## src/rtl/digit_edit_ctl_if.sv

```systemverilog
// Configuration-word handshake between the digit editor and the DDS tuning register.
interface digit_edit_ctl_if;
  logic [31:0] cfg_word;
  logic        cfg_valid;
  logic        cfg_ready;

  modport master (output cfg_word, cfg_valid, input cfg_ready);
  modport slave  (input cfg_word, cfg_valid, output cfg_ready);
endinterface

```

## src/rtl/digit_edit_ctl.sv

```systemverilog
// 8-digit hex editor with cursor, commit handshake to the DDS tuning register.
// Optional cursor blink is compiled in with `define DIGIT_BLINK_EN.
module digit_edit_ctl #(
  parameter logic [31:0] INIT_WORD   = 32'h2022214C,
  parameter int          BLINK_TICKS = 250
) (
  input  logic               clk,
  input  logic               rst_n,
  input  logic               tick_1ms,
  input  logic [4:0]         btn_in,
  output logic [31:0]        disp_data,
  output logic [2:0]         cursor,
  output logic               blink_on,
  output logic [7:0]         led,
  digit_edit_ctl_if.master   cfg,
  output logic               busy
);

  typedef enum logic [0:0] {EDIT = 1'b0, COMMIT = 1'b1} state_t;

  state_t      state, state_nxt;
  logic [4:0]  btn_q;
  logic [4:0]  press;
  logic        do_commit, do_inc, do_dec, do_next, do_prev, do_edit;
  logic [3:0]  nib;

  // History is cleared on reset so a button held through release counts once.
  always_ff @(posedge clk or negedge rst_n) begin
    if (!rst_n) btn_q <= '0;
    else        btn_q <= btn_in;
  end

  assign press = btn_in & ~btn_q;

  always_ff @(posedge clk or negedge rst_n) begin
    if (!rst_n) state <= EDIT;
    else        state <= state_nxt;
  end

  always_comb begin
    state_nxt = state;
    unique case (state)
      EDIT:   if (press[4])      state_nxt = COMMIT;
      COMMIT: if (cfg.cfg_ready) state_nxt = EDIT;
      default:                   state_nxt = EDIT;
    endcase
  end

  // Only the highest-priority press acts; presses during COMMIT are dropped.
  always_comb begin
    do_commit = 1'b0;
    do_inc    = 1'b0;
    do_dec    = 1'b0;
    do_next   = 1'b0;
    do_prev   = 1'b0;
    busy      = 1'b0;
    unique case (state)
      EDIT: begin
        if      (press[4]) do_commit = 1'b1;
        else if (press[0]) do_inc    = 1'b1;
        else if (press[2]) do_dec    = 1'b1;
        else if (press[1]) do_next   = 1'b1;
        else if (press[3]) do_prev   = 1'b1;
      end
      COMMIT: busy = 1'b1;
      default: ;
    endcase
  end

  assign do_edit = do_inc | do_dec | do_next | do_prev;
  assign nib     = disp_data[{cursor, 2'b00} +: 4];

  always_ff @(posedge clk or negedge rst_n) begin
    if (!rst_n) begin
      disp_data <= INIT_WORD;
      cursor    <= 3'd0;
    end else begin
      if (do_inc) disp_data[{cursor, 2'b00} +: 4] <= nib + 4'd1;
      if (do_dec) disp_data[{cursor, 2'b00} +: 4] <= nib - 4'd1;
      if (do_next) cursor <= cursor + 3'd1;
      if (do_prev) cursor <= cursor - 3'd1;
    end
  end

  assign led = 8'b0000_0001 << cursor;

  always_ff @(posedge clk or negedge rst_n) begin
    if (!rst_n) begin
      cfg.cfg_word  <= '0;
      cfg.cfg_valid <= 1'b0;
    end else if (do_commit) begin
      cfg.cfg_word  <= disp_data;
      cfg.cfg_valid <= 1'b1;
    end else if (busy && cfg.cfg_ready) begin
      cfg.cfg_valid <= 1'b0;
    end
  end

`ifdef DIGIT_BLINK_EN
  localparam int CW = (BLINK_TICKS > 1) ? $clog2(BLINK_TICKS) : 1;

  logic [CW-1:0] blink_cnt;
  logic          blink_q;

  always_ff @(posedge clk or negedge rst_n) begin
    if (!rst_n) begin
      blink_cnt <= '0;
      blink_q   <= 1'b1;
    end else if (busy || do_commit || do_edit) begin
      blink_cnt <= '0;
      blink_q   <= 1'b1;
    end else if (tick_1ms) begin
      if (blink_cnt == CW'(BLINK_TICKS - 1)) begin
        blink_cnt <= '0;
        blink_q   <= ~blink_q;
      end else begin
        blink_cnt <= blink_cnt + 1'b1;
      end
    end
  end

  assign blink_on = blink_q;
`else
  logic unused_tick;
  assign unused_tick = tick_1ms;
  assign blink_on    = 1'b1;
`endif

endmodule
```

## src/flat_wrapper.sv

```systemverilog
// flat-port wrapper written by rule: the top's interface ports become plain ports
module digit_edit_ctl_flat 
#(
  parameter logic [31:0] INIT_WORD   = 32'h2022214C,
  parameter int          BLINK_TICKS = 250
)
  (clk, rst_n, tick_1ms, btn_in, disp_data, cursor, blink_on, led, busy, cfg_cfg_word, cfg_cfg_valid, cfg_cfg_ready);
  digit_edit_ctl_if cfg_i ();
  input  logic clk;
  input  logic rst_n;
  input  logic tick_1ms;
  input  logic [4:0] btn_in;
  output logic [31:0] disp_data;
  output logic [2:0] cursor;
  output logic blink_on;
  output logic [7:0] led;
  output logic busy;
  output wire logic [$bits(cfg_i.cfg_word)-1:0] cfg_cfg_word;
  output wire logic [$bits(cfg_i.cfg_valid)-1:0] cfg_cfg_valid;
  input wire logic [$bits(cfg_i.cfg_ready)-1:0] cfg_cfg_ready;
  assign cfg_cfg_word = cfg_i.cfg_word;
  assign cfg_cfg_valid = cfg_i.cfg_valid;
  assign cfg_i.cfg_ready = cfg_cfg_ready;
  digit_edit_ctl #(.INIT_WORD(INIT_WORD), .BLINK_TICKS(BLINK_TICKS)) u_core (.clk(clk), .rst_n(rst_n), .tick_1ms(tick_1ms), .btn_in(btn_in), .disp_data(disp_data), .cursor(cursor), .blink_on(blink_on), .led(led), .cfg(cfg_i), .busy(busy));
endmodule
```

## config.mk

```make
export PLATFORM = ihp-sg13g2
export DESIGN_NAME = digit_edit_ctl_flat
export DESIGN_NICKNAME = d
export VERILOG_FILES = /design/src/rtl/digit_edit_ctl_if.sv /design/src/rtl/digit_edit_ctl.sv /design/src/flat_wrapper.sv
export SDC_FILE = /design/constraint.sdc
export NUM_CORES = 1
export LEC_CHECK = 0
export BUFFER_PORTS_ARGS = -buffer_cell sg13g2_buf_4
export CORE_ASPECT_RATIO = 1.25
export CORE_UTILIZATION = 58
export DETAILED_ROUTE_END_ITERATION = 10
export PLACE_DENSITY_LB_ADDON = 0.15
export RECOVER_POWER = 50
export SETUP_SLACK_MARGIN = 0.2
export SLEW_MARGIN = 10
export SYNTH_ARGS = -nofsm -noshare
export SYNTH_HDL_FRONTEND = slang
export SYNTH_SLANG_ARGS = --single-unit
```

## constraint.sdc

```tcl
create_clock -name clk -period 2.7 [get_ports clk]
set_clock_uncertainty 0.1 [all_clocks]
set_input_delay 0.54 -clock clk [delete_from_list [all_inputs] [get_ports clk]]
set_output_delay 0.54 -clock clk [all_outputs]
set_load 0.005 [all_outputs]
```

==> run_results.csv, run 1 <==
group,metric,value,unit
clock_network,numCtsBuffers,17,
floorplanning,fp.dieH,151.7,um
routing,avgViaCountPerCell,6.369,
placement,hpwl,10600,um
sta,fin_crit_sh,0.7631,
sta,hold_slack,0.1710,ns
hold_path,hold_class,"reg -> reg",
layout,drive_gt1_frac,0.1788,
floorplanning,nWellTaps,0,
setup_path,end_kind,"output pin",
floorplanning,start_util,0.6012,
setup_path,regToRegStartpoint,"u_core.cursor[2]",
setup_path,crit_cells,4,
sta,fin_crit,2.060,ns
sta,fmaxAchievable,485.3,MHz
setup_path,rr_endpoint,"u_core.disp_data[6]",
global_routing,grt_overflow,0,
setup_path,critical_path.slowest_cell,"dfrbpq_1",
run,cap_violations,0,
setup_path,crit_fanout,8,
routing,drc,0,
hold_path,hold_start,"u_core.disp_data[3]",
clock_network,max-clock-path-buffers,2,
floorplanning,fp-row-count,30,
placement,numPortBuffers,84,
clock_network,clk-insertion-delay-late,0.34,ns
global_routing,grt_pass1_wl,20840,um
synthesis,synth_seq_area_share,0.5740,
sta,drv_fanout,1,
sta,slew_headroom,0.8017,
layout,diodes,0,
setup_path,cp.required,2.06,ns
power_and_ir_drop,leakage,217.9,nW
synthesis,synth_top_area_cell,"dfrbpq_1",
clock_network,clock_sinks,74,
sta,rsz0062_at_grt,"no",
global_routing,grt_max_degree,17,
outcome,status,"complete, but fails checks",
floorplanning,io_pins,87,
setup_path,crit_type,"reg -> out",
sta,finalHoldViolCount,0,
synthesis,synth_cell_types,32,
placement,placed_cells,430,
routing,first_pass_iters,4,
global_routing,grt_antenna_before_repair,0,
setup_path,worstSetupStartpointType,"flop",
setup_path,rrSetupSlack,0.64,ns
power_and_ir_drop,p_total,4.725,mW
clock_network,root_buffer,"buf_4",
power_and_ir_drop,ir_drop,0.006175,V
power_and_ir_drop,powerDensity,594.9,nW/um^2
sta,worst_pin_slew,0.4973,ns
layout,final_net_count,458,
sta,postLayoutSetupSlackWorst,0.6395,ns
synthesis,avgSynthCellArea,18.85,sq um
clock_network,cts_resized,0,
global_routing,grt_use_total,0.09929,
routing,ant_nets,0,
layout,final_area,7942,sq um
layout,area_growth,25.74,%
outcome,violations,"fanout limit",
routing,wl,13170,um
layout,fillers,460,
setup_path,path_delay_family,"buffers and inverters",
layout,fin_cells,453,
clock_network,tritoncts,"built",
placement,gp_congestion,0.4970,
synthesis,synth_common_cells,"dfrbpq_1, nand2_1, o21ai_1, inv_1, mux2_1",
placement,dpl-instance-area,7539,sq um
clock_network,postCtsSetupRepairBufs,0,
floorplanning,coreArea,10510,sq um
global_routing,grt_pass1_vias,2927,
setup_path,reg2regPathDepth,9,
setup_path,cp-endpoint,"led[3]",
synthesis,yosysTopAreaCellShare,0.5740,
routing,drtIter0Drc,221,
synthesis,ys.flop_type,"dfrbpq_1",
synthesis,syn-instance-count,335,
synthesis,syn_nets,344,
clock_network,htreeDepth,4,
setup_path,crit_chain,"buf_1 -> nand2_1 -> nor2_1 -> buf_4",
sta,setup-tns-final,0,ns
setup_path,startpoint,"u_core.cursor[1]",
placement,pre_cts_ws,0.7096,ns
synthesis,ys_top_cells_by_area,"dfrbpq_1, nand2_1, mux2_1",
synthesis,synth_area,6316,sq um
layout,fin_util,0.7560,
clock_network,clk_pin_slew,0.03,ns
synthesis,ys_warn_count,1,
setup_path,slowest_delay,0.27,ns
floorplanning,die_area,19460,sq um
routing,wl_per_cell,29.07,um
routing,vias,2885,
sta,finalSetupViolations,0,
setup_path,crit_buf_inv,2,
synthesis,ys_ff_latch,74,
synthesis,yosysMostFrequentCell,"dfrbpq_1",
clock_network,hold_buffers,0,
floorplanning,die_width,128.3,um
setup_path,worstPathArrival,1.42,ns
sta,slew_viol_final,0,
-- sequential cells by signal, summed over array words and instances, names as in the netlist --
signal                count
u_core.cursor             3
u_core.state              1
u_core.cfg.cfg_word      32
u_core.cfg.cfg_valid      1
u_core.disp_data         32
u_core.btn_q              5
-- kinds of logic (layout without fill, tap and decap cells) --
group / count (synthesis) / after routing / share of synthesized area
AND/OR/NAND/NOR: 105 / 105 / 0.1396
AO/OA/AOI/OAI: 78 / 78 / 0.1237
flip-flops: 74 / 74 / 0.5740
buffers and inverters: 47 / 165 / 0.05804
multiplexers: 27 / 27 / 0.09653
XOR/XNOR: 3 / 3 / 0.006895
other: 1 / 1 / 0.001149
-- worst register-to-register path: stages, from the launching register on --
cell and delay [ns]:
dfrbpq_1 0.26, buf_1 0.20, buf_1 0.19, nor3_2 0.11
nand2_1 0.07, nand4_1 0.21, o21ai_1 0.20, a221oi_1 0.11
a21oi_1 0.30, a21o_1 0.18
-- how the worst min path moves through the flow --
| stage | endpoint | slack [ns] | cells past startpoint |
|---|---|---|---|
| after global placement | u_core.cfg.cfg_word[3] | 0.16 | 1 |
| after CTS | u_core.cfg.cfg_word[3] | 0.17 | 1 |
| after global routing | u_core.btn_q[4] | 0.18 | 1 |
| after floorplan | u_core.cfg.cfg_word[3] | 0.16 | 1 |
| final | u_core.cfg.cfg_word[3] | 0.17 | 1 |
| after detailed placement | u_core.cfg.cfg_word[3] | 0.16 | 1 |
-- metal layers --
metal   global-route usage  wire length [um]
Metal2              0.2679              7399
Metal3              0.1368              5089
Metal4            0.004876               679
Metal5                   0                 0
-- cell usage in the layout, fill, tap and decap left out --
cell type	synthesis	layout
a21o_1	4	4
a21o_2	1	1
a21oi_1	9	9
a21oi_2	1	1
a221oi_1	3	3
a22oi_1	18	18
and2_1	9	9
and3_1	1	1
and4_2	1	1
buf_1	9	30
buf_2	3	1
buf_4	1	56
buf_8	4	16
dfrbpq_1	74	74
dlygate4sd2_1	0	26
inv_1	29	35
inv_2	1	1
mux2_1	21	21
mux4_1	6	6
nand2_1	59	59
nand2b_1	7	7
nand3_1	7	7
nand4_1	2	2
nor2_1	5	5
nor2b_1	7	7
nor2b_2	1	1
nor3_1	2	2
nor3_2	2	2
nor4_2	1	1
o21ai_1	42	42
or2_1	1	1
tiehi	1	1
xnor2_1	3	3
-- final cells by class --
type / instances / area (sq um) / share of cell area
Clock buffer: 17 / 391.9 / 0.04935
Clock inverter: 6 / 32.66 / 0.004112
Inverter: 30 / 165.1 / 0.02079
Multi-Input combinational cell: 213 / 2317 / 0.2918
Sequential cell: 74 / 3625 / 0.4565
Tie cell: 1 / 7.258 / 0.0009139
Timing Repair Buffer: 112 / 1403 / 0.1766
-- where the power goes --
| part | total, mW | internal [mW] | switching, mW |
|---|---|---|---|
| logic | 1.66 | 0.902 | 0.762 |
| clock network | 0.741 | 0.453 | 0.288 |
| registers | 2.32 | 2.08 | 0.244 |
| total | 4.72 | 3.43 | 1.29 |
Note: power is estimated with default switching activity, not from simulation.
==> inputs of run 2 (changes only) <==
ABC_AREA = 1   (was not set)
CORE_UTILIZATION = 50   (was 58)
clock period = 1.78 ns   (was 2.7 ns; I/O delays follow)
==> run 2 against run 1 <==
The run still ends with fanout limit unresolved; sequential share of layout area fell by 6.6 points; count of clock-buffer cells in the layout did not move; critical path depth rose by 6; power rose by 74%; wire length rose by 26%.
==> run_results.csv, run 2 <==
group,metric,value,unit
setup_path,worstSetupStartpointType,"input port",
setup_path,regToRegStartpoint,"u_core.cursor[0]",
global_routing,grt_antenna_before_repair,0,
routing,ant_nets,0,
setup_path,crit_buf_inv,5,
setup_path,rr_endpoint,"u_core.disp_data[19]",
global_routing,grt_use_total,0.09726,
synthesis,synth_area,6878,sq um
synthesis,synth_compound_area_frac,0.1353,
synthesis,synth_xor_xnor_area_share,0.01477,
synthesis,ys_warn_count,1,
setup_path,cp.required,1.89,ns
floorplanning,die_area,23240,sq um
sta,worst_pin_slew,0.3631,ns
global_routing,grt_pass1_wl,24870,um
sta,finalSetupViolations,0,
setup_path,critical_path.slowest_cell,"dlygate4sd3_1",
clock_network,max-clock-path-buffers,2,
synthesis,ys_ff_latch,74,
setup_path,worstPathArrival,1.74,ns
power_and_ir_drop,ir_drop,0.01394,V
sta,slew_viol_final,0,
clock_network,tritoncts,"built",
synthesis,avgSynthCellArea,15.08,sq um
floorplanning,start_util,0.5115,
synthesis,synth_common_cells,"nand2_1, dfrbpq_1, o21ai_1, inv_1, nor2_1",
sta,fin_crit_sh,0.9196,
setup_path,path_delay_family,"buffers and inverters",
synthesis,syn-instance-count,456,
layout,final_common_cell,"nand2_1",
synthesis,ys.flop_type,"dfrbpq_1",
layout,top_regs,"u_core.cfg.cfg_word (32), u_core.disp_data (32), u_core.btn_q (5)",
layout,diodes,0,
placement,hpwl,12800,um
synthesis,yosysTopAreaCellShare,0.5271,
sta,setup-tns-final,0,ns
clock_network,clk-insertion-delay-late,0.34,ns
sta,drv_fanout,1,
routing,wl_metal3,6875,um
floorplanning,coreArea,13450,sq um
clock_network,clock_sinks,74,
clock_network,root_buffer,"buf_4",
clock_network,clk_pin_slew,0.03,ns
setup_path,crit_fanout,8,
sta,fmaxAchievable,610.9,MHz
sta,slew_headroom,0.8552,
setup_path,slowest_delay,0.36,ns
routing,first_pass_iters,4,
floorplanning,fp.dieH,166.1,um
placement,gp_congestion,0.5052,
synthesis,synthMuxAreaShare,0.02374,
power_and_ir_drop,powerDensity,883.6,nW/um^2
setup_path,rrSetupSlack,0.19,ns
synthesis,syn_nets,465,
layout,multi_input_area,2885,sq um
sta,finalHoldViolCount,0,
global_routing,grt_max_degree,17,
layout,drive_gt1_frac,0.2222,
routing,wl_metal2,8507,um
layout,final_area,9293,sq um
floorplanning,die_width,139.9,um
hold_path,hold_class,"in -> reg",
floorplanning,nWellTaps,0,
layout,area_growth,35.11,%
routing,wl_per_cell,25.90,um
floorplanning,io_pins,87,
synthesis,synth_cell_types,28,
synthesis,synth_comb_area_leader,"simple AND/OR/NAND/NOR gates",
outcome,status,"complete, but fails checks",
routing,wl,16550,um
setup_path,crit_chain,"dlygate4sd3_1 -> dlygate4sd2_1 -> a21oi_1 -> nand2_1 -> buf_2 -> buf_2 -> buf_1 -> a21oi_1 -> o21ai_1 -> o21ai_1",
placement,dpl-instance-area,8428,sq um
routing,drtIter0Drc,334,
floorplanning,fp-row-count,34,
global_routing,grt_overflow,0,
power_and_ir_drop,leakage,317.3,nW
synthesis,ys_top_cells_by_area,"dfrbpq_1, nand2_1, o21ai_1",
global_routing,grt_pass1_vias,3657,
sta,rsz0062_at_grt,"yes",
hold_path,hold_start,"cfg_cfg_ready",
run,cap_violations,0,
layout,final_net_count,644,
setup_path,reg2regPathDepth,12,
routing,vias,3817,
setup_path,crit_type,"in -> reg",
clock_network,htreeDepth,4,
synthesis,yosysMostFrequentCell,"nand2_1",
hold_path,hold_depth,2,
clock_network,numCtsBuffers,17,
setup_path,end_kind,"flop",
hold_path,holdPathEnd,"u_core.cfg.cfg_valid",
routing,metal4_length,1123,um
layout,fillers,685,
placement,numPortBuffers,84,
sta,fin_crit,1.637,ns
routing,drc,0,
layout,final_cell_mix,"nand2_1, dfrbpq_1, buf_1, inv_1, buf_4",
synthesis,synth-simple-area-share,0.2311,
synthesis,synth_top_area_cell,"dfrbpq_1",
power_and_ir_drop,p_total,8.211,mW
layout,register_area,3631,sq um
outcome,violations,"fanout limit",
routing,avgViaCountPerCell,5.973,
synthesis,synth_seq_area_share,0.5271,
-- run 2: cell types whose count changed in the layout (fill, tap and decap cells not counted), moves of 15 or more --
cell | before | now
a21oi_1 | 9 | 34
buf_1 | 30 | 60
buf_2 | 1 | 19
inv_1 | 35 | 53
nand2_1 | 59 | 74
nand2_2 | 0 | 20
nand3_1 | 7 | 31
nor2_1 | 5 | 36
nor2_2 | 0 | 17
-- run 2: stage by stage --
stage / util / std cells / hold WS (ns) / setup WS [ns]
2_1_floorplan: - / 456 / 0.1576 / 0.2407
3_3_place_gp: 0.6261 / 581 / 0.1807 / 0.08706
3_5_place_dp: 0.6267 / 582 / 0.1851 / 0.07972
4_1_cts: 0.6732 / 619 / 0.06131 / 0.1803
5_1_grt: 0.6910 / 639 / 0.04752 / 0.09687
6_report: 0.6910 / 639 / 0.07548 / 0.1432
-- run 2: worst max-delay path by stage --
stage,endpoint,slack [ns],startpoint,cells past startpoint
3_3_place_gp,u_core.disp_data[29],0.09,u_core.cursor[1],12
5_1_grt,u_core.disp_data[28],0.1,btn_in[0],10
6_report,u_core.disp_data[21],0.14,btn_in[0],10
4_1_cts,led[6],0.18,u_core.cursor[0],4
2_1_floorplan,u_core.disp_data[29],0.24,u_core.cursor[1],10
3_5_place_dp,u_core.disp_data[19],0.08,u_core.cursor[0],14
-- run 2: logic make-up (layout without fill, tap and decap cells) --
| family | count (synthesis) | in the layout |
|---|---|---|
| AOI/OAI and AO/OA | 99 | 99 |
| xor gates and xnor gates | 7 | 7 |
| buffers and inverters | 69 | 252 |
| DFF | 74 | 74 |
| muxes | 9 | 9 |
| other | 1 | 1 |
| and+or+nand+nor | 197 | 197 |
-- run 2: timing repair --
item	in CTS	in global routing
setup buffers	9	20
endpoints found under the setup margin	30	33
endpoints found under the hold margin	5	0
pin swaps	2	11
hold buffers	5	0
gates resized for setup	17	24
-- run 2: final cells by class --
type | instances | area share
tie cells | 1 | 0.0007809
flip-flops and latches | 74 | 0.3907
clock buffers | 17 | 0.04217
inverters | 54 | 0.03417
multi-input cells | 312 | 0.3104
repair buffers | 175 | 0.2183
clock inverters | 6 | 0.003514
-- run 2: report_power, final --
group | switching (mW) | total, mW | internal, mW
combinational | 1.92 | 3.54 | 1.62
sequential | 0.368 | 3.53 | 3.16
clock | 0.450 | 1.14 | 0.687
-- run 2: worst reg2reg max path: stages (launching register included) --
cell	delay (ns)
dfrbpq_2	0.25
nor2_2	0.08
buf_2	0.09
buf_1	0.08
buf_1	0.09
a21oi_1	0.12
nand4_1	0.14
nand2_2	0.08
inv_1	0.07
nand2_2	0.06
nand2_2	0.13
o21ai_1	0.12
nand2_1	0.06
-- run 2: routing by layer --
| layer | GRT usage | part of all wire | vias to the layer above |
|---|---|---|---|
| Metal5 | 0 | 0.0025 | - |
| Metal4 | 0.009181 | 0.068 | 7 |
| Metal3 | 0.1458 | 0.42 | 169 |
| Metal2 | 0.2459 | 0.51 | 1720 |
| Metal1 | - | - | 1921 |
==> inputs of run 3 (changes only) <==
SETUP_SLACK_MARGIN = not set   (was 0.2)
==> run 3 against run 2 <==
The run still ends with fanout limit unresolved; die area did not move; non-clock buffer count fell by 26; via count fell by 4.9%; utilization fell by 2.3 points; wire length fell by 2.5%; count of clock-buffer cells in the layout did not move; first-iteration DRC count fell by 5.1%; power fell by 4.4%; register-to-register slack got worse by 0.05 ns; critical path type unchanged; critical endpoint is now u_core.disp_data[28]; highest routed layer unchanged.
==> run_results.csv, run 3 (synthesized netlist as in run 2, its figures left out) <==
group,metric,value,unit
routing,vias,3630,
power_and_ir_drop,leakage,331.8,nW
setup_path,crit_fanout,7,
layout,diodes,0,
clock_network,htreeDepth,4,
routing,wl,16140,um
clock_network,clock_sinks,74,
run,cap_violations,0,
sta,slew_viol_final,0,
clock_network,clk-insertion-delay-late,0.34,ns
layout,fin_cells,613,
hold_path,hold_class,"in -> reg",
layout,final_net_count,618,
outcome,status,"complete, but fails checks",
outcome,violations,"fanout limit",
layout,drive_gt1_frac,0.1778,
floorplanning,fp.dieH,166.1,um
power_and_ir_drop,powerDensity,873.2,nW/um^2
routing,ant_nets,0,
floorplanning,coreArea,13450,sq um
sta,slew_headroom,0.8527,
clock_network,tritoncts,"built",
layout,final_common_cell,"nand2_1",
routing,first_pass_iters,4,
setup_path,cp.required,1.89,ns
floorplanning,io_pins,87,
routing,drc,0,
layout,final_cell_mix,"nand2_1, dfrbpq_1, inv_1, o21ai_1, buf_4",
clock_network,max-clock-path-buffers,2,
sta,fin_crit_sh,0.9325,
layout,area_growth,30.70,%
floorplanning,start_util,0.5115,
clock_network,root_buffer,"buf_4",
sta,fin_crit,1.660,ns
sta,fmaxAchievable,602.5,MHz
global_routing,grt_antenna_before_repair,0,
routing,wl_per_cell,26.33,um
sta,finalHoldViolCount,0,
setup_path,worstPathArrival,1.77,ns
floorplanning,die_area,23240,sq um
setup_path,worstSetupStartpointType,"input port",
power_and_ir_drop,p_total,7.850,mW
sta,worst_pin_slew,0.3693,ns
placement,gp_congestion,0.5052,
floorplanning,nWellTaps,0,
placement,placed_cells,582,
floorplanning,fp-row-count,34,
global_routing,grt_max_degree,17,
global_routing,grt_overflow,0,
placement,numPortBuffers,84,
sta,rsz0062_at_grt,"no",
clock_network,clk_pin_slew,0.04,ns
setup_path,end_kind,"flop",
setup_path,crit_type,"in -> reg",
routing,drtIter0Drc,317,
power_and_ir_drop,ir_drop,0.01394,V
floorplanning,die_width,139.9,um
placement,hpwl,12800,um
clock_network,numCtsBuffers,17,
global_routing,grt_use_total,0.09722,
layout,top_regs,"u_core.cfg.cfg_word (32), u_core.disp_data (32), u_core.btn_q (5)",
global_routing,grt_pass1_wl,24810,um
sta,finalSetupViolations,0,
routing,avgViaCountPerCell,5.922,
sta,setup-tns-final,0,ns
sta,drv_fanout,1,
global_routing,grt_pass1_vias,3642,
[run 3: through the flow]
stage	hold slack (ns)	worst slack, ns	cell area [sq um]	utilization
floorplan	0.1576	0.2407	6878	-
global placement	0.1807	0.08706	8421	0.6261
detailed placement	0.1851	0.07972	8428	0.6267
CTS	0.06131	0.01295	8941	0.6649
global route	0.04752	0.02747	8990	0.6685
finish	0.07826	0.1202	8990	0.6685
[run 3: worst paths after layout]
check / from / to / slack [ns] / depth (start not counted)
hold / removal: cfg_cfg_ready / u_core.cfg.cfg_valid / 0.08 / 2
hold reg to reg: u_core.cfg.cfg_word[10] / u_core.cfg.cfg_word[10] / 0.18 / 2
setup reg to reg: u_core.cursor[0] / u_core.disp_data[22] / 0.14 / 11
min in group asynchronous: rst_n / u_core.disp_data[5] / 0.21 / 1
setup / recovery: btn_in[4] / u_core.disp_data[28] / 0.12 / 11
max in group asynchronous: rst_n / u_core.cfg.cfg_valid / 0.81 / 3
[run 3: timing repair]
item,4_1_cts,5_1_grt
setup buffers,0,3
gates resized for setup,2,8
endpoints found under the hold margin,5,0
endpoints found under the setup margin,2,25
hold buffers,5,0
[run 3: layout make-up]
cell class                 instances  area [sq um]
timing repair buffer             149          1805
fill                             706          4458
inverter                          54         312.1
clock inverter                     6         32.66
tie                                1         7.258
multi-input combinational        312          2811
clock buffer                      17         391.9
sequential                        74          3631
[run 3: worst max-delay path, stage by stage]
cell           delay, ns
dlygate4sd3_1       0.38
buf_4               0.09
a21o_1              0.14
a21oi_1             0.09
nand2_1             0.10
inv_2               0.09
nor2_2              0.11
buf_2               0.13
nor2_1              0.14
nand3_1             0.10
o21ai_1             0.05
[run 3: report_power, final]
group,internal [mW],switching [mW]
logic,1.40,1.78
clock network,0.687,0.453
registers,3.16,0.368
total,5.25,2.60
[run 3: per-layer routing]
| layer | vias to the layer above | GRT usage | routed length (um) |
|---|---|---|---|
| Metal1 | 1872 | - | - |
| Metal3 | 137 | 0.1457 | 6899 |
| Metal2 | 1619 | 0.2459 | 8135 |
| Metal5 | - | 0 | 1 |
| Metal4 | 2 | 0.009181 | 1102 |
